Note: the PDK is modified. The flow below ran on IHP SG13G2 with a modified .lib file, in which the cells' delays, pin capacitances and power were randomly rescaled. The results are therefore not those of the original IHP SG13G2. The other PDK files (.lef, .gds, wire RC) are unchanged.

<file path="config.mk">
export PLATFORM = ihp-sg13g2
export DESIGN_NAME = down_c_timer
export DESIGN_NICKNAME = d
export VERILOG_FILES = /design/src/rtl/down_c_timer_pkg.sv /design/src/rtl/down_c_timer.sv
export SDC_FILE = /design/constraint.sdc
export NUM_CORES = 1
export LEC_CHECK = 0
export BUFFER_PORTS_ARGS = -buffer_cell sg13g2_buf_2
export CORE_AREA = 20 20 83 86
export CTS_BUF_LIST = sg13g2_buf_8
export CTS_CLUSTER_DIAMETER = 30
export CTS_CLUSTER_SIZE = 4
export DETAILED_ROUTE_END_ITERATION = 6
export DIE_AREA = 0 0 103 106
export GPL_TIMING_DRIVEN = 1
export LIB_FILES = /design/modified/sg13g2_stdcell_typ_1p20V_25C.lib
export PLACE_DENSITY = 0.72
export RECOVER_POWER = 100
export SYNTH_ARGS = -nofsm -noshare
export SYNTH_HDL_FRONTEND = slang
export SYNTH_SLANG_ARGS = --single-unit
export TNS_END_PERCENT = 1
</file>
<file path="constraint.sdc">
create_clock -name clk -period 4 [get_ports clk]
set_input_delay 0.8 -clock clk [delete_from_list [all_inputs] [get_ports clk]]
set_output_delay 0.8 -clock clk [all_outputs]
set_load 0.005 [all_outputs]
</file>
<file path="src/rtl/down_c_timer_pkg.sv">
// Shared types and constants for the down-counting timer.
// State encoding and the default counter width.
package down_c_timer_pkg;

    localparam int WIDTH_DEF = 8;

    typedef enum logic [1:0] {
        IDLE,
        RUN,
        EXPIRED
    } state_t;

endpackage

</file>
<file path="src/rtl/down_c_timer.sv">
// Loadable down-counter with one-shot or auto-reload behaviour.
// Emits a one-cycle terminal-count pulse on each 1->0 step.
module down_c_timer
    import down_c_timer_pkg::*;
#(
    parameter int WIDTH = WIDTH_DEF
) (
    input  logic             clk,
    input  logic             rst,
    input  logic             load,
    input  logic [WIDTH-1:0] load_val,
    input  logic             en,
    input  logic             periodic,
    output logic [WIDTH-1:0] count,
    output logic             tc,
    output logic             busy
);

    localparam logic [WIDTH-1:0] ONE = {{(WIDTH-1){1'b0}}, 1'b1};

    state_t           state;
    logic [WIDTH-1:0] reload;

    always_ff @(posedge clk) begin
        if (rst) begin
            count  <= '0;
            reload <= '0;
            tc     <= 1'b0;
            busy   <= 1'b0;
            state  <= IDLE;
        end else if (load) begin
            count  <= load_val;
            reload <= load_val;
            tc     <= 1'b0;
            if (load_val != '0) begin
                state <= RUN;
                busy  <= 1'b1;
            end else begin
                state <= EXPIRED;
                busy  <= 1'b0;
            end
        end else begin
            tc <= 1'b0;
            case (state)
                RUN: begin
                    if (en) begin
                        // zero in RUN only occurs in periodic mode
                        if (count == '0) begin
                            count <= reload;
                        end else if (count == ONE) begin
                            count <= '0;
                            tc    <= 1'b1;
                            if (!periodic) begin
                                state <= EXPIRED;
                                busy  <= 1'b0;
                            end
                        end else begin
                            count <= count - ONE;
                        end
                    end
                end
                default: ;
            endcase
        end
    end

endmodule

</file>
<file path="ihp-sg13g2_excerpts/config.mk">
# From ihp-sg13g2/config.mk (excerpt)
# The design's config.mk overrides what is set with ?=.
export DONT_USE_CELLS += \
sg13g2_lgcp_1 \
sg13g2_sighold \
sg13g2_slgcp_1 \
sg13g2_dfrbp_2
export CORE_MARGIN ?= 17.5
export PLACE_DENSITY ?= 0.65
export MIN_ROUTING_LAYER    ?= Metal2
export MAX_ROUTING_LAYER    ?= Metal5
</file>
<file path="ihp-sg13g2_excerpts/tech.lef">
# From ihp-sg13g2/lef/sg13g2_tech.lef (excerpt)
LAYER Metal1
  TYPE ROUTING ;
  DIRECTION HORIZONTAL ;
  PITCH 0.42 ;
  WIDTH 0.16 ;
END Metal1
LAYER Metal2
  TYPE ROUTING ;
  DIRECTION VERTICAL ;
  PITCH 0.48 ;
  WIDTH 0.20 ;
END Metal2
LAYER Metal3
  TYPE ROUTING ;
  DIRECTION HORIZONTAL ;
  PITCH 0.42 ;
  WIDTH 0.20 ;
END Metal3
LAYER Metal4
  TYPE ROUTING ;
  DIRECTION VERTICAL ;
  PITCH 0.48 ;
  WIDTH 0.20 ;
END Metal4
LAYER Metal5
  TYPE ROUTING ;
  DIRECTION HORIZONTAL ;
  PITCH 0.42 ;
  WIDTH 0.20 ;
END Metal5
# From ihp-sg13g2/lef/sg13g2_stdcell.lef (excerpt)
SITE CoreSite
  CLASS CORE ;
  SIZE 0.48 BY 3.78 ;
END CoreSite
</file>
<file path="ihp-sg13g2_excerpts/setRC.tcl">
# From ihp-sg13g2/setRC.tcl (excerpt)
# Resistance in kohm and capacitance in pF, per um of wire. Final timing uses extracted values instead.
set_layer_rc -layer Metal2 -resistance 2.53519E-03 -capacitance 1.69121E-04
set_layer_rc -layer Metal3 -resistance 1.54329E-03 -capacitance 1.82832E-04
set_layer_rc -layer Metal4 -resistance 6.31424E-04 -capacitance 1.66454E-04
set_layer_rc -layer Metal5 -resistance 6.84051E-04 -capacitance 8.57431E-05
set_wire_rc -signal -resistance 2.07259E-03 -capacitance 1.73072E-04
set_wire_rc -clock -resistance 2.48603E-03 -capacitance 1.44812E-04
</file>
<file path="ihp-sg13g2_excerpts/modified/cells.lib">
/* modified .lib: these are not the original PDK's values */
/* Excerpt of the modified library that the flow read. Cells: for some kinds of gate, the type with
   the most instances after synthesis of the first run. It also covers part of the worst setup path
   after synthesis of the first run. Delay tables are given for some arcs of that path, cut to the
   rows and columns near its slews and loads. Where several tables fit an arc's edges, the slowest
   sets its delay; tables that set no delay on this path are left out. Further tables are examples,
   with their first few index points only. Other cells, attributes and tables are omitted. */
/* /design/modified/sg13g2_stdcell_typ_1p20V_25C.lib (modified) */
library (sg13g2_stdcell_typ_1p20V_25C) {
  delay_model : table_lookup;
  capacitive_load_unit (1,pf);
  leakage_power_unit : "1pW";
  time_unit : "1ns";
  voltage_unit : "1V";
  input_threshold_pct_fall : 50;
  input_threshold_pct_rise : 50;
  nom_voltage : 1.2;
  output_threshold_pct_fall : 50;
  output_threshold_pct_rise : 50;
  slew_lower_threshold_pct_fall : 20;
  slew_lower_threshold_pct_rise : 20;
  slew_upper_threshold_pct_fall : 80;
  slew_upper_threshold_pct_rise : 80;
  power_lut_template (POWER_7x7ds1) {
    variable_1 : input_transition_time;
    variable_2 : total_output_net_capacitance;
  }
  lu_table_template (TIMING_DELAY_7x7ds1) {
    variable_1 : input_net_transition;
    variable_2 : total_output_net_capacitance;
  }
  power_lut_template (passive_POWER_7x1ds1) {
    variable_1 : input_transition_time;
  }
  cell (sg13g2_a21oi_1) {
    area : 9.072;
    cell_leakage_power : 255.284;
    pin (Y) {
      direction : "output";
      function : "!((A1*A2)+B1)";
      internal_power () {
        related_pin : "B1";
        rise_power (POWER_7x7ds1) {
          index_1 ("0.0186, 0.0966");
          index_2 ("0.001, 0.0234, 0.039");
          values ( \
            "0.00324103, 0.00388768, 0.00382803", \
            "0.00315512, 0.00352801, 0.00359743" \
          );
        }
      }
    }
    pin (A1) {
      direction : "input";
      capacitance : 0.00295364;
      rise_capacitance : 0.0029262;
      fall_capacitance : 0.00298108;
    }
    pin (A2) {
      direction : "input";
      capacitance : 0.0029885;
      rise_capacitance : 0.0030339;
      fall_capacitance : 0.0029431;
    }
    pin (B1) {
      direction : "input";
      capacitance : 0.00282072;
      rise_capacitance : 0.00288982;
      fall_capacitance : 0.00275163;
    }
  }
  cell (sg13g2_a21oi_2) {
    area : 14.5152;
    pin (Y) {
      direction : "output";
      function : "!((A1*A2)+B1)";
      timing () {
        related_pin : "A2";
        timing_sense : negative_unate;
        timing_type : combinational;
        cell_rise (TIMING_DELAY_7x7ds1) {
          index_1 ("0.0186, 0.0966");
          index_2 ("0.001, 0.0468, 0.078");
          values ( \
            "0.0698637, 0.254441, 0.378193", \
            "0.107612, 0.299833, 0.423759" \
          );
        }
      }
    }
    pin (A1) {
      direction : "input";
      capacitance : 0.00569678;
      rise_capacitance : 0.00564295;
      fall_capacitance : 0.0057506;
    }
    pin (A2) {
      direction : "input";
      capacitance : 0.00595867;
      rise_capacitance : 0.00604793;
      fall_capacitance : 0.00586942;
    }
    pin (B1) {
      direction : "input";
      capacitance : 0.00552731;
      rise_capacitance : 0.00566602;
      fall_capacitance : 0.00538859;
    }
  }
  cell (sg13g2_and2_1) {
    area : 9.072;
    cell_leakage_power : 342.649;
    pin (X) {
      direction : "output";
      function : "(A*B)";
      timing () {
        related_pin : "A";
        timing_sense : positive_unate;
        timing_type : combinational;
        cell_rise (TIMING_DELAY_7x7ds1) {
          index_1 ("0.0186, 0.0966");
          index_2 ("0.001, 0.0234, 0.039");
          values ( \
            "0.0583418, 0.118872, 0.157331", \
            "0.0866687, 0.148056, 0.186447" \
          );
        }
      }
    }
    pin (A) {
      direction : "input";
      capacitance : 0.00282224;
      rise_capacitance : 0.00282425;
      fall_capacitance : 0.00282022;
    }
    pin (B) {
      direction : "input";
      capacitance : 0.00281509;
      rise_capacitance : 0.00287434;
      fall_capacitance : 0.00275584;
    }
  }
  cell (sg13g2_buf_1) {
    area : 7.2576;
    cell_leakage_power : 196.364;
    pin (X) {
      direction : "output";
      function : "A";
    }
    pin (A) {
      direction : "input";
      capacitance : 0.00192388;
      rise_capacitance : 0.00194882;
      fall_capacitance : 0.00189894;
    }
  }
  cell (sg13g2_buf_4) {
    area : 14.5152;
    pin (X) {
      direction : "output";
      function : "A";
      timing () {
        related_pin : "A";
        timing_sense : positive_unate;
        timing_type : combinational;
        cell_fall (TIMING_DELAY_7x7ds1) {
          index_1 ("0.0186, 0.0966, 0.174");
          index_2 ("0.001, 0.0936");
          values ( \
            "0.0843002, 0.170972", \
            "0.134791, 0.222824", \
            "0.168109, 0.258958" \
          );
        }
      }
    }
    pin (A) {
      direction : "input";
      capacitance : 0.00314683;
      rise_capacitance : 0.00328032;
      fall_capacitance : 0.00301334;
    }
  }
  cell (sg13g2_dfrbpq_1) {
    area : 48.9888;
    cell_leakage_power : 837.246;
    pin (Q) {
      direction : "output";
      function : "IQ";
      timing () {
        related_pin : "CLK";
        timing_sense : non_unate;
        timing_type : rising_edge;
        cell_rise (TIMING_DELAY_7x7ds1) {
          index_1 ("0.0186, 0.0966");
          index_2 ("0.001, 0.0234, 0.039");
          values ( \
            "0.221963, 0.31461, 0.376118", \
            "0.275314, 0.368777, 0.43045" \
          );
        }
      }
    }
    pin (CLK) {
      direction : "input";
      capacitance : 0.00285277;
      rise_capacitance : 0.00305843;
      fall_capacitance : 0.00261283;
      internal_power () {
        rise_power (passive_POWER_7x1ds1) {
          index_1 ("0.0186, 0.0966, 0.174");
          values ( \
            "0.0153551, 0.0148181, 0.0148548" \
          );
        }
      }
    }
    pin (D) {
      direction : "input";
      capacitance : 0.00146221;
      rise_capacitance : 0.00145182;
      fall_capacitance : 0.00147261;
    }
    pin (RESET_B) {
      direction : "input";
      capacitance : 0.00523926;
      rise_capacitance : 0.00524949;
      fall_capacitance : 0.00523073;
    }
    ff (IQ,IQN) {
      clear : "RESET_B'";
      clocked_on : "CLK";
      next_state : "D";
    }
  }
  cell (sg13g2_inv_1) {
    area : 5.4432;
    cell_leakage_power : 91.9847;
    pin (Y) {
      direction : "output";
      function : "!(A)";
      timing () {
        related_pin : "A";
        timing_sense : negative_unate;
        timing_type : combinational;
        cell_rise (TIMING_DELAY_7x7ds1) {
          index_1 ("0.0186, 0.0966, 0.174");
          index_2 ("0.001, 0.0234, 0.039");
          values ( \
            "0.0183026, 0.0755582, 0.114042", \
            "0.0354517, 0.113367, 0.153384", \
            "0.0440188, 0.143317, 0.188001" \
          );
        }
      }
    }
    pin (A) {
      direction : "input";
      capacitance : 0.0028101;
      rise_capacitance : 0.00286082;
      fall_capacitance : 0.0027594;
    }
  }
  cell (sg13g2_mux2_1) {
    area : 18.144;
    cell_leakage_power : 465.581;
    pin (X) {
      direction : "output";
      function : "(!S*A0)+(S*A1)";
      timing () {
        related_pin : "S";
        timing_sense : negative_unate;
        timing_type : combinational;
        when : "(A0 * !A1)";
        cell_fall (TIMING_DELAY_7x7ds1) {
          index_1 ("0.0966, 0.174");
          index_2 ("0.001, 0.0234, 0.039");
          values ( \
            "0.245949, 0.340336, 0.392172", \
            "0.27637, 0.370589, 0.422638" \
          );
        }
      }
    }
    pin (A0) {
      direction : "input";
      capacitance : 0.00241908;
      rise_capacitance : 0.00245602;
      fall_capacitance : 0.00238213;
    }
    pin (A1) {
      direction : "input";
      capacitance : 0.00250961;
      rise_capacitance : 0.0025464;
      fall_capacitance : 0.00247282;
    }
    pin (S) {
      direction : "input";
      capacitance : 0.00439377;
      rise_capacitance : 0.00443403;
      fall_capacitance : 0.00435351;
    }
  }
  cell (sg13g2_nand2b_1) {
    area : 9.072;
    cell_leakage_power : 239.229;
    pin (Y) {
      direction : "output";
      function : "!(!A_N*B)";
      internal_power () {
        related_pin : "B";
        rise_power (POWER_7x7ds1) {
          index_1 ("0.0186, 0.0966, 0.174");
          index_2 ("0.001, 0.0234, 0.039");
          values ( \
            "0.00175189, 0.00188318, 0.00186072", \
            "0.00162783, 0.00177008, 0.0017908", \
            "0.00173964, 0.00171834, 0.00174972" \
          );
        }
      }
    }
    pin (A_N) {
      direction : "input";
      capacitance : 0.00199554;
      rise_capacitance : 0.00202217;
      fall_capacitance : 0.00196891;
    }
    pin (B) {
      direction : "input";
      capacitance : 0.00269258;
      rise_capacitance : 0.0027979;
      fall_capacitance : 0.00258727;
    }
  }
  cell (sg13g2_nand3b_1) {
    area : 12.7008;
    pin (Y) {
      direction : "output";
      function : "!(!A_N*B*C)";
      timing () {
        related_pin : "C";
        timing_sense : negative_unate;
        timing_type : combinational;
        cell_fall (TIMING_DELAY_7x7ds1) {
          index_1 ("0.0186, 0.0966");
          index_2 ("0.001, 0.0234");
          values ( \
            "0.0656558, 0.213979", \
            "0.0928917, 0.247377" \
          );
        }
      }
    }
    pin (A_N) {
      direction : "input";
      capacitance : 0.00197808;
      rise_capacitance : 0.00200474;
      fall_capacitance : 0.00195141;
    }
    pin (B) {
      direction : "input";
      capacitance : 0.00264605;
      rise_capacitance : 0.00274012;
      fall_capacitance : 0.00255197;
    }
    pin (C) {
      direction : "input";
      capacitance : 0.00266096;
      rise_capacitance : 0.00276892;
      fall_capacitance : 0.00255299;
    }
  }
  cell (sg13g2_nor3_1) {
    area : 9.072;
    cell_leakage_power : 223.448;
    pin (Y) {
      direction : "output";
      function : "!(A+B+C)";
    }
    pin (A) {
      direction : "input";
      capacitance : 0.00382394;
      rise_capacitance : 0.00377207;
      fall_capacitance : 0.00387581;
    }
    pin (B) {
      direction : "input";
      capacitance : 0.00383827;
      rise_capacitance : 0.00382607;
      fall_capacitance : 0.00385049;
    }
    pin (C) {
      direction : "input";
      capacitance : 0.00368143;
      rise_capacitance : 0.00377975;
      fall_capacitance : 0.0035831;
    }
  }
  cell (sg13g2_nor4_2) {
    area : 21.7728;
    pin (Y) {
      direction : "output";
      function : "!(A+B+C+D)";
      timing () {
        related_pin : "D";
        timing_sense : negative_unate;
        timing_type : combinational;
        cell_rise (TIMING_DELAY_7x7ds1) {
          index_1 ("0.0186, 0.0966, 0.174");
          index_2 ("0.001, 0.0468");
          values ( \
            "0.0703605, 0.384103", \
            "0.097787, 0.41305", \
            "0.117983, 0.443905" \
          );
        }
      }
    }
    pin (A) {
      direction : "input";
      capacitance : 0.00731378;
      rise_capacitance : 0.00722928;
      fall_capacitance : 0.00739826;
    }
    pin (B) {
      direction : "input";
      capacitance : 0.00726079;
      rise_capacitance : 0.00723876;
      fall_capacitance : 0.00728281;
    }
    pin (C) {
      direction : "input";
      capacitance : 0.00720352;
      rise_capacitance : 0.00723919;
      fall_capacitance : 0.00716784;
    }
    pin (D) {
      direction : "input";
      capacitance : 0.00702814;
      rise_capacitance : 0.00726272;
      fall_capacitance : 0.00679356;
    }
  }
  cell (sg13g2_o21ai_1) {
    area : 9.072;
    cell_leakage_power : 150.702;
    pin (Y) {
      direction : "output";
      function : "!((A1+A2)*B1)";
      timing () {
        related_pin : "A1";
        timing_sense : negative_unate;
        timing_type : combinational;
        cell_rise (TIMING_DELAY_7x7ds1) {
          index_1 ("0.0186, 0.0966, 0.174");
          index_2 ("0.001, 0.0234, 0.039");
          values ( \
            "0.0648363, 0.216918, 0.321054", \
            "0.0924879, 0.248351, 0.352762", \
            "0.110467, 0.275252, 0.380045" \
          );
        }
      }
    }
    pin (A1) {
      direction : "input";
      capacitance : 0.00279839;
      rise_capacitance : 0.00287527;
      fall_capacitance : 0.0027215;
    }
    pin (A2) {
      direction : "input";
      capacitance : 0.0027727;
      rise_capacitance : 0.00292786;
      fall_capacitance : 0.00261754;
    }
    pin (B1) {
      direction : "input";
      capacitance : 0.00266399;
      rise_capacitance : 0.00273868;
      fall_capacitance : 0.0025893;
    }
  }
  cell (sg13g2_or3_2) {
    area : 14.5152;
    cell_leakage_power : 231.724;
    pin (X) {
      direction : "output";
      function : "(A+B+C)";
      timing () {
        related_pin : "A";
        timing_sense : positive_unate;
        timing_type : combinational;
        cell_rise (TIMING_DELAY_7x7ds1) {
          index_1 ("0.0186, 0.0966");
          index_2 ("0.001, 0.0468");
          values ( \
            "0.059575, 0.118501", \
            "0.094596, 0.154087" \
          );
        }
      }
    }
    pin (A) {
      direction : "input";
      capacitance : 0.00271497;
      rise_capacitance : 0.00272368;
      fall_capacitance : 0.00270626;
    }
    pin (B) {
      direction : "input";
      capacitance : 0.00264762;
      rise_capacitance : 0.00268415;
      fall_capacitance : 0.00261109;
    }
    pin (C) {
      direction : "input";
      capacitance : 0.00251655;
      rise_capacitance : 0.00261975;
      fall_capacitance : 0.00241334;
    }
  }
  cell (sg13g2_tiehi) {
    area : 7.2576;
    cell_leakage_power : 80.7119;
    pin (L_HI) {
      direction : "output";
      function : "1";
    }
  }
  cell (sg13g2_xor2_1) {
    area : 14.5152;
    cell_leakage_power : 297.555;
    pin (X) {
      direction : "output";
      function : "(A^B)";
      timing () {
        related_pin : "A";
        timing_sense : non_unate;
        timing_type : combinational;
        cell_rise (TIMING_DELAY_7x7ds1) {
          index_1 ("0.0186, 0.0966, 0.174");
          index_2 ("0.001, 0.0234");
          values ( \
            "0.0599007, 0.19448", \
            "0.0890864, 0.228242", \
            "0.106947, 0.256663" \
          );
        }
      }
    }
    pin (A) {
      direction : "input";
      capacitance : 0.00603253;
      rise_capacitance : 0.00610433;
      fall_capacitance : 0.00596072;
    }
    pin (B) {
      direction : "input";
      capacitance : 0.00539239;
      rise_capacitance : 0.00547761;
      fall_capacitance : 0.00530717;
    }
  }
}
</file>
The following results are with the modified .lib, not the original.
== The excerpt's cells in the synthesized netlist of the first run ==
{| class="wikitable"
|+ Instances and area
! cell !! count !! area of all instances (um^2)
|-
| dfrbpq_1 || 19 || 930.8
|-
| a21oi_1 || 15 || 136.1
|-
| nand2b_1 || 14 || 127.0
|-
| o21ai_1 || 11 || 99.8
|-
| inv_1 || 8 || 43.5
|-
| nor3_1 || 7 || 63.5
|-
| buf_1 || 6 || 43.5
|-
| nor4_2 || 2 || 43.5
|-
| buf_4 || 2 || 29.0
|-
| nand3b_1 || 2 || 25.4
|-
| and2_1 || 2 || 18.1
|-
| mux2_1 || 1 || 18.1
|-
| a21oi_2 || 1 || 14.5
|-
| or3_2 || 1 || 14.5
|-
| xor2_1 || 1 || 14.5
|-
| tiehi || 1 || 7.3
|-
| types not in the excerpt (11) || 36 || 350.0
|-
| all cells || 129 || 1,979.3
|}

== Worst setup path after synthesis of the first run, arc by arc ==
No wires, ideal clock.

* Path kind: input to register
* Arrival at the input port: 0.8000 ns

{| class="wikitable"
|+ Arc by arc
! cell !! timing arc !! edges !! input transition (ns) !! output load (pF) !! cell delay (ns) !! output arrival (ns)
|-
| nand3b_1 || C to Y || rise to fall || 0.0000 || 0.0030 || 0.0724 || 0.8724
|-
| buf_4 || A to X || fall to fall || 0.0637 || 0.0236 || 0.1348 || 1.0072
|-
| nor4_2 || D to Y || fall to rise || 0.0461 || 0.0072 || 0.1228 || 1.1299
|-
| mux2_1 || S to X || rise to fall || 0.1440 || 0.0059 || 0.2851 || 1.4150
|-
| a21oi_2 || A2 to Y || fall to rise || 0.0625 || 0.0014 || 0.0930 || 1.5080
|}

* Arrival: 1.5080 ns
* Data required time: 3.8208 ns
* Setup slack: 2.3128 ns

The following results are with the modified .lib, not the original.
==> results_dict.tcl, run 1 <==
set metrics [dict create \
    relSlewSlack_pct 84.6 \
    grt_max_degree 9 \
    path_max_fanout 8 \
    synth_comb_area_leader "simple AND/OR/NAND/NOR gates" \
    ys_ff_latch 19 \
    layout-drive-gt1-share_pct 9.83 \
    diodes 0 \
    cp_data_required_time_ns 3.99 \
    drv_cap 0 \
    grt_setup_unrepaired "false" \
    peakVddDrop_uv 2770 \
    wl_per_cell_microns 21.3 \
    synth-compound-area-share_pct 17.5 \
    grt_pass1_vias 996 \
    dp.cells 167 \
    overflow 0 \
    synth_mux_area_share_pct 0.917 \
    p_total_uw 564 \
    hold_depth 2 \
    gp_congestion 0.505 \
    ys_warn_count 1 \
    port_buffers 22 \
    antenna_left 0 \
    synth_area_sq_mm 0.00198 \
    ctsHoldBuffers 0 \
    path_clk_slew_ns 0.03 \
    cts_buffers 5 \
    die_x_microns 103 \
    dp_hpwl_microns 2930 \
    finalHoldViolCount 0 \
    drt-pass1-iter-count 4 \
    htree_levels 2 \
    fmax_mhz 515 \
    cp-end-kind "register" \
    post_cts_resized 0 \
    wl_metal3_microns 1610 \
    hp-class "register to register" \
    clock_latency_ns 0.19 \
    wl_metal4_microns 118 \
    start_kind "input pin" \
    grt_usage_pct 4.91 \
    drv_fanout 0 \
    finalSetupViolations 0 \
    drc 0 \
    worstPathArrival_ns 1.93 \
    synthToLayoutAreaGrowth_pct 18.9 \
    root_buffer "buf_8" \
    tightest_slew_ns 0.387 \
    avgSynthCellArea_sq_um 15.3 \
    fin_nets 187 \
    die_y_microns 106 \
    period_share_pct 48.5 \
    yosysUniqueCellTypes 27 \
    clkSinkCount 19 \
    routed_via_density 5.78 \
    cts_tree "built" \
    cts_buffer_depth 2 \
    grt_pass1_wl_microns 5790 \
    row_count 16 \
    antenna_found_initial 0 \
    core_sq_mm 0.00377 \
    nWellTaps 0 \
    r2r_cells 5 \
    vias 1000 \
    leakage_nw 150 \
    io-pin-count 23 \
    outcome "complete, no violations" \
    power_density_mw_per_mm2 240 \
    initial_core_util_pct 52.5 \
    final_common_cell "buf_1" \
    drt-total-wl_microns 3680 \
    path_class "input pin to register" \
    die_area_sq_mm 0.0109 \
    nFillCells 204 \
    post-cts-setup-buffers 0 \
    period_minus_slack_ns 1.94 \
    drtIter0Drc 86 \
    syn_inst 129 \
    fin_tns_setup_ns 0 \
    fin_skew_ns 0.00337 \
    synth-xor-area-share_pct 0.733 \
    layout_common_cells "buf_1, dfrbpq_1, tiehi" \
    drt-metal2-wl_microns 1950 \
    synth-simple-area-share_pct 26.4 \
    whs_ns 0.439 \
    slew_violations 0 \
    finalNonFillerCells 173 \
    ys_seq_area_share_pct 47.0 \
]
-- worst paths after layout --
check / to / from / slack, ns
worst max-delay path: count[1] / load / 2.06
worst min-delay path: reload[3] / reload[3] / 0.44
worst max register to register: count[6] / count[0] / 2.49
worst min register to register: reload[3] / reload[3] / 0.44
-- synthesized netlist by cell type --
library cell	instances	area share (%)
dfrbpq_1	19	47
a21oi_1	15	6.9
nand2b_1	14	6.4
nand2_1	11	4.0
o21ai_1	11	5.0
inv_1	8	2.2
nor3_1	7	3.2
buf_1	6	2.2
a22oi_1	5	2.7
nor2b_1	5	2.3
nand3_1	3	1.4
nor2_1	3	1.1
nor4_1	3	1.7
a221oi_1	2	1.5
and2_1	2	0.92
buf_4	2	1.5
nand3b_1	2	1.3
nor4_2	2	2.2
a21o_1	1	0.64
a21oi_2	1	0.73
buf_8	1	1.2
mux2_1	1	0.92
or2_1	1	0.46
or3_2	1	0.73
or4_1	1	0.73
tiehi	1	0.37
xor2_1	1	0.73
-- state kept, by name (all words and copies together) (netlist names) --
name,flops
reload,8
count,8
tc,1
state,2
-- per-layer routing --
metal / share of wire [%] / up-vias / track usage, %
Metal1: - / 530 / -
Metal2: 53 / 445 / 13.1
Metal3: 44 / 25 / 7.41
Metal4: 3.2 / 0 / 0
Metal5: 0 / - / 0
-- metrics by stage --
stage	setup slack, ns	cell area (sq um)	utilization (%)
5_1_grt	1.95	2350	62.4
3_5_place_dp	1.96	2260	60.0
3_3_place_gp	2.02	2260	60.0
6_report	2.06	2350	62.4
4_1_cts	2.15	2390	63.3
2_1_floorplan	2.31	2110	-
-- worst max-delay path: stages --
cell     delay, ns
buf_1         0.16
buf_1         0.24
buf_1         0.23
buf_1         0.21
a22oi_1       0.14
a21oi_1       0.15
-- report_power, final --
| part | switching [mW] | internal [mW] | total, mW |
|---|---|---|---|
| Sequential | 0.00631 | 0.373 | 0.380 |
| Combinational | 0.0252 | 0.0218 | 0.0471 |
| Clock | 0.0473 | 0.0900 | 0.137 |
-- logic make-up (layout without fill, tap and decap cells) --
group	count (synthesis)	in the layout
AND/OR/NAND/NOR	55	55
AO/OA/AOI/OAI	35	35
flip-flops	19	19
buffers and inverters	17	43
other	1	19
XOR/XNOR	1	1
multiplexers	1	1
-- cell type report --
type	count	area, sq um	area share, %
Sequential cell	19	931	39.6
Multi-Input combinational cell	92	891	37.9
Timing Repair Buffer	29	227	9.64
Tie cell	19	138	5.86
Clock buffer	5	118	5.01
Inverter	8	43.5	1.85
Clock inverter	1	5.44	0.231
No activity file was read; power rests on OpenSTA's default activity.
==> run 2, diff against run 1 <==
--- a/config.mk
+++ b/config.mk
@@ -6,15 +6,15 @@
 export NUM_CORES = 1
 export LEC_CHECK = 0
 export BUFFER_PORTS_ARGS = -buffer_cell sg13g2_buf_2
-export CORE_AREA = 20 20 83 86
+export CORE_MARGIN = 20
+export CORE_UTILIZATION = 51
 export CTS_BUF_LIST = sg13g2_buf_8
 export CTS_CLUSTER_DIAMETER = 30
 export CTS_CLUSTER_SIZE = 4
 export DETAILED_ROUTE_END_ITERATION = 6
-export DIE_AREA = 0 0 103 106
 export GPL_TIMING_DRIVEN = 1
 export LIB_FILES = /design/modified/sg13g2_stdcell_typ_1p20V_25C.lib
-export PLACE_DENSITY = 0.72
+export PLACE_DENSITY = 0.75
 export RECOVER_POWER = 100
 export SYNTH_ARGS = -nofsm -noshare
 export SYNTH_HDL_FRONTEND = slang
==> constraint.sdc (replaced) <==
create_clock -name clk -period 1.64 [get_ports clk]
set_input_delay 0.328 -clock clk [delete_from_list [all_inputs] [get_ports clk]]
set_output_delay 0.328 -clock clk [all_outputs]
set_load 0.005 [all_outputs]
The following results are with the modified .lib, not the original.
==> results_dict.tcl, run 2 (synthesized netlist as in run 1, its figures left out) <==
set metrics [dict create \
    outcome "complete, no violations" \
    place_ws_ns 0.263 \
    path_clk_slew_ns 0.03 \
    gp_congestion 0.493 \
    io-pin-count 23 \
    crit_path_top_delay_cell "dfrbpq_1" \
    hp-class "input pin to register" \
    die_area_sq_mm 0.0105 \
    critical_path_cell_count 4 \
    final_common_cell "buf_1" \
    overflow 0 \
    tightest_slew_ns 0.434 \
    layout_common_cells "buf_1, dfrbpq_1, tiehi" \
    crit_path_start "count[1]" \
    start_kind "register" \
    dp_hpwl_microns 2910 \
    worstPathCellList "or4_1 > nor4_1 > mux2_1 > a21oi_2" \
    r2r-start "count[1]" \
    cts_buffer_depth 2 \
    worst-path-buf-inv 0 \
    reg_top3 "count x8, reload x8, state x2" \
    root_buffer "buf_8" \
    path_class "register to register" \
    drt-pass1-iter-count 4 \
    path_max_fanout 8 \
    worstPathArrival_ns 1.44 \
    slew_violations 0 \
    drt-total-wl_microns 3630 \
    grt_pass1_wl_microns 5940 \
    initial_core_util_pct 56.4 \
    grt_usage_pct 5.20 \
    wl_per_cell_microns 20.7 \
    regToRegEndpoint "count[6]" \
    clkSinkCount 19 \
    vias 982 \
    grt_pass1_vias 1060 \
    fmax_mhz 700 \
    fin_tns_setup_ns 0 \
    power_density_mw_per_mm2 580 \
    finish.utilization_pct 67.5 \
    grt_max_degree 9 \
    antenna_found_initial 0 \
    slowest_delay_ns 0.35 \
    whs_ns 0.370 \
    cp-end-kind "register" \
    leakage_nw 124 \
    nWellTaps 0 \
    cts_tree "built" \
    port_buffers 22 \
    hold_start "rst" \
    clock_latency_ns 0.19 \
    drc 0 \
    htree_levels 2 \
    die_x_microns 102 \
    row_count 15 \
    antenna_left 0 \
    layout-drive-gt1-share_pct 10.9 \
    wl_metal3_microns 1600 \
    drv_fanout 0 \
    finalSetupViolations 0 \
    drtIter0Drc 86 \
    period_minus_slack_ns 1.43 \
    critical_path.top_delay_family "simple AND/OR/NAND/NOR gates" \
    p_total_mw 1.37 \
    peakVddDrop_uv 6070 \
    min_to "state[0]" \
    setup_ws_ns 0.211 \
    die_y_microns 102 \
    cts_buffers 5 \
    grt_setup_unrepaired "false" \
    routed_via_density 5.61 \
    drv_cap 0 \
    post_cts_resized 0 \
    cp_data_required_time_ns 1.65 \
    post-cts-setup-buffers 0 \
    relSlewSlack_pct 82.7 \
    r2r_cells 4 \
    reg2reg_slack_ns 0.21 \
    fin_nets 189 \
    ctsHoldBuffers 0 \
    core_sq_mm 0.00351 \
    drt-metal2-wl_microns 1910 \
    finalHoldViolCount 0 \
    diodes 0 \
    synthToLayoutAreaGrowth_pct 19.8 \
    fin_skew_ns 0.00483 \
    wl_metal4_microns 120 \
    hold_depth 2 \
    period_share_pct 87.1 \
]
==> run 2: cell types whose count changed in the layout (fill, tap and decap cells not counted) <==
cell,change
buf_2,+2
==> run 2: worst max path at each step <==
stage                    end  slack, ns
floorplan           count[6]       0.35
global placement    count[0]       0.27
detailed placement  state[0]       0.26
CTS                 state[0]       0.24
global route        count[6]       0.11
finish              count[6]       0.21
==> run 2: cell type report <==
type,instances,area (sq um)
Timing Repair Buffer,31,245
Multi-Input combinational cell,92,891
Sequential cell,19,931
Clock inverter,1,5.44
Inverter,8,43.5
Fill cell,186,1140
Clock buffer,5,118
Tie cell,19,138
==> run 2: worst register-to-register path, delay by kind of cell, from the launching register on <==
family / cells / stage delay (ns)
multiplexers: 1 / 0.33
AO/OA/AOI/OAI: 1 / 0.10
flip-flops: 1 / 0.35
AND/OR/NAND/NOR: 2 / 0.48
==> run 2: report_power, final <==
| part | switching [mW] | total (mW) | internal [mW] |
|---|---|---|---|
| logic | 0.0602 | 0.115 | 0.0543 |
| registers | 0.0162 | 0.927 | 0.910 |
| clock network | 0.114 | 0.334 | 0.219 |
| total | 0.191 | 1.37 | 1.18 |
==> run 2: metal layers <==
metal / GRT usage [%] / share of wire [%] / vias up
Metal1: - / - / 535
Metal2: 12.6 / 53 / 423
Metal3: 8.72 / 44 / 24
Metal4: 0 / 3.3 / 0
Metal5: 0 / 0 / -
==> run 2: through the flow <==
stage          instances  cell area (sq um)
3_3_place_gp         169               2280
2_1_floorplan        147               2110
3_5_place_dp         169               2280
4_1_cts              175               2400
6_report             175               2370
5_1_grt              175               2370
==> run 3, diff against run 2 <==
==> constraint.sdc (replaced) <==
create_clock -name clk -period 1.3 [get_ports clk]
set_input_delay 0.26 -clock clk [delete_from_list [all_inputs] [get_ports clk]]
set_output_delay 0.26 -clock clk [all_outputs]
set_load 0.005 [all_outputs]
The following results are with the modified .lib, not the original.
==> results_dict.tcl, run 3 (synthesized netlist as in run 1, its figures left out) <==
set metrics [dict create \
    antenna_found_initial 0 \
    worst-path-buf-inv 0 \
    nWellTaps 0 \
    synthToLayoutAreaGrowth_pct 27.7 \
    nFillCells 181 \
    worstPathArrival_ns 1.28 \
    initial_core_util_pct 56.4 \
    finalSetupViolations 0 \
    clock_latency_ns 0.19 \
    gp_congestion 0.493 \
    fin_skew_ns 0.00267 \
    worstPathCellList "or4_1 > nor4_2 > mux2_1 > a21oi_2" \
    die_y_microns 102 \
    diodes 0 \
    whs_ns 0.339 \
    drt-total-wl_microns 4080 \
    grt_setup_unrepaired "true" \
    cp-end-kind "register" \
    path_max_fanout 4 \
    pwr-share-seq_pct 65.9 \
    finalHoldViolCount 0 \
    crit_path_top_delay_cell "dfrbpq_1" \
    p_clk_share_pct 24.1 \
    critical_path_cell_count 4 \
    post-cts-setup-buffers 0 \
    start_kind "register" \
    period_minus_slack_ns 1.27 \
    grt_usage_pct 5.71 \
    r2r-start "count[1]" \
    comb_power_share_pct 10.0 \
    slowest_delay_ns 0.30 \
    overflow 0 \
    p_int_mw 1.51 \
    path_clk_slew_ns 0.04 \
    cts_buffer_depth 2 \
    swShare_pct 14.5 \
    grt_pass1_vias 1101 \
    hold_start "load_val[6]" \
    port_buffers 22 \
    drtIter0Drc 61 \
    tightest_slew_ns 0.253 \
    metal4_usage_pct 0.230 \
    grt_pass1_wl_microns 6520 \
    place_ws_ns 0.0167 \
    antenna_left 0 \
    core_sq_mm 0.00351 \
    p_total_mw 1.77 \
    period_share_pct 97.4 \
    metal3_usage_pct 8.55 \
    hp-class "input pin to register" \
    cp_data_required_time_ns 1.32 \
    drv_fanout 0 \
    wl_per_cell_microns 21.6 \
    relSlewSlack_pct 89.9 \
    path_class "register to register" \
    drv_cap 0 \
    peakVddDrop_uv 6840 \
    clkSinkCount 19 \
    ctsHoldBuffers 0 \
    drt-pass1-iter-count 4 \
    final_common_cell "buf_2" \
    leakage_nw 115 \
    gr-max-usage-layer "Metal2" \
    layout_common_cells "buf_2, buf_1, tiehi" \
    layout-drive-gt1-share_pct 20.1 \
    die_x_microns 102 \
    root_buffer "buf_8" \
    r2r_cells 4 \
    drc 0 \
    slew_violations 0 \
    outcome "complete, no violations" \
    row_count 15 \
    fin_nets 203 \
    cts_buffers 5 \
    metal2_usage_pct 14.9 \
    p_sw_uw 257 \
    routed_via_density 5.64 \
    critical_path.top_delay_family "simple AND/OR/NAND/NOR gates" \
    die_area_sq_mm 0.0105 \
    vias 1066 \
    crit_path_start "count[1]" \
    grt_max_degree 9 \
    hold_depth 3 \
    io-pin-count 23 \
    cts_tree "built" \
    htree_levels 2 \
    setup_ws_ns 0.0344 \
    fmax_mhz 790 \
    dp_hpwl_microns 3210 \
    power_density_mw_per_mm2 701 \
    reg_top3 "count x8, reload x8, state x2" \
]
run 3: layout make-up:
type / instances / area, sq um / share of cell area (%)
Clock inverter: 1 / 5.44 / 0.215
Inverter: 8 / 43.5 / 1.72
Clock buffer: 5 / 118 / 4.67
Multi-Input combinational cell: 92 / 916 / 36.3
Sequential cell: 19 / 936 / 37.0
Tie cell: 19 / 138 / 5.46
Timing Repair Buffer: 45 / 370 / 14.6
run 3: worst paths after layout:
check / endpoint / slack, ns
worst max-delay path: count[6] / 0.03
worst min-delay path: reload[6] / 0.34
worst max register to register: count[6] / 0.03
worst min register to register: reload[3] / 0.43
run 3: power by group through the flow:
| stage | Sequential [mW] | Combinational, mW | Clock [mW] |
|---|---|---|---|
| 2_1_floorplan | 1.17 | 0.108 | 0 |
| 3_3_place_gp | 1.17 | 0.168 | 0 |
| 3_5_place_dp | 1.17 | 0.171 | 0 |
| 4_1_cts | 1.16 | 0.173 | 0.433 |
| 5_1_grt | 1.17 | 0.197 | 0.458 |
| 6_report | 1.17 | 0.177 | 0.426 |
run 3: per-stage QoR:
step	area, sq um	setup TNS (ns)	utilization (%)	instances
floorplan	2110	0	-	147
global placement	2390	0	68.0	183
detailed placement	2390	0	68.0	183
CTS	2510	0	71.5	189
global route	2530	-0.0630	72.0	189
finish	2530	0	72.0	189
run 3: repair_timing:
action | 4_1_cts | 5_1_grt
endpoints found under the setup margin | 0 | 7
resized for setup | 0 | 6
endpoints found under the hold margin | 0 | 0
run 3: layer usage:
metal / vias up / wire, microns
Metal1: 564 / -
Metal2: 477 / 2220
Metal3: 25 / 1700
Metal4: 0 / 162
Metal5: - / 0
run 3: tightest hold or removal path, stage by stage:
cell     delay, ns
buf_2         0.09
nand2_1       0.05
a21oi_1       0.07
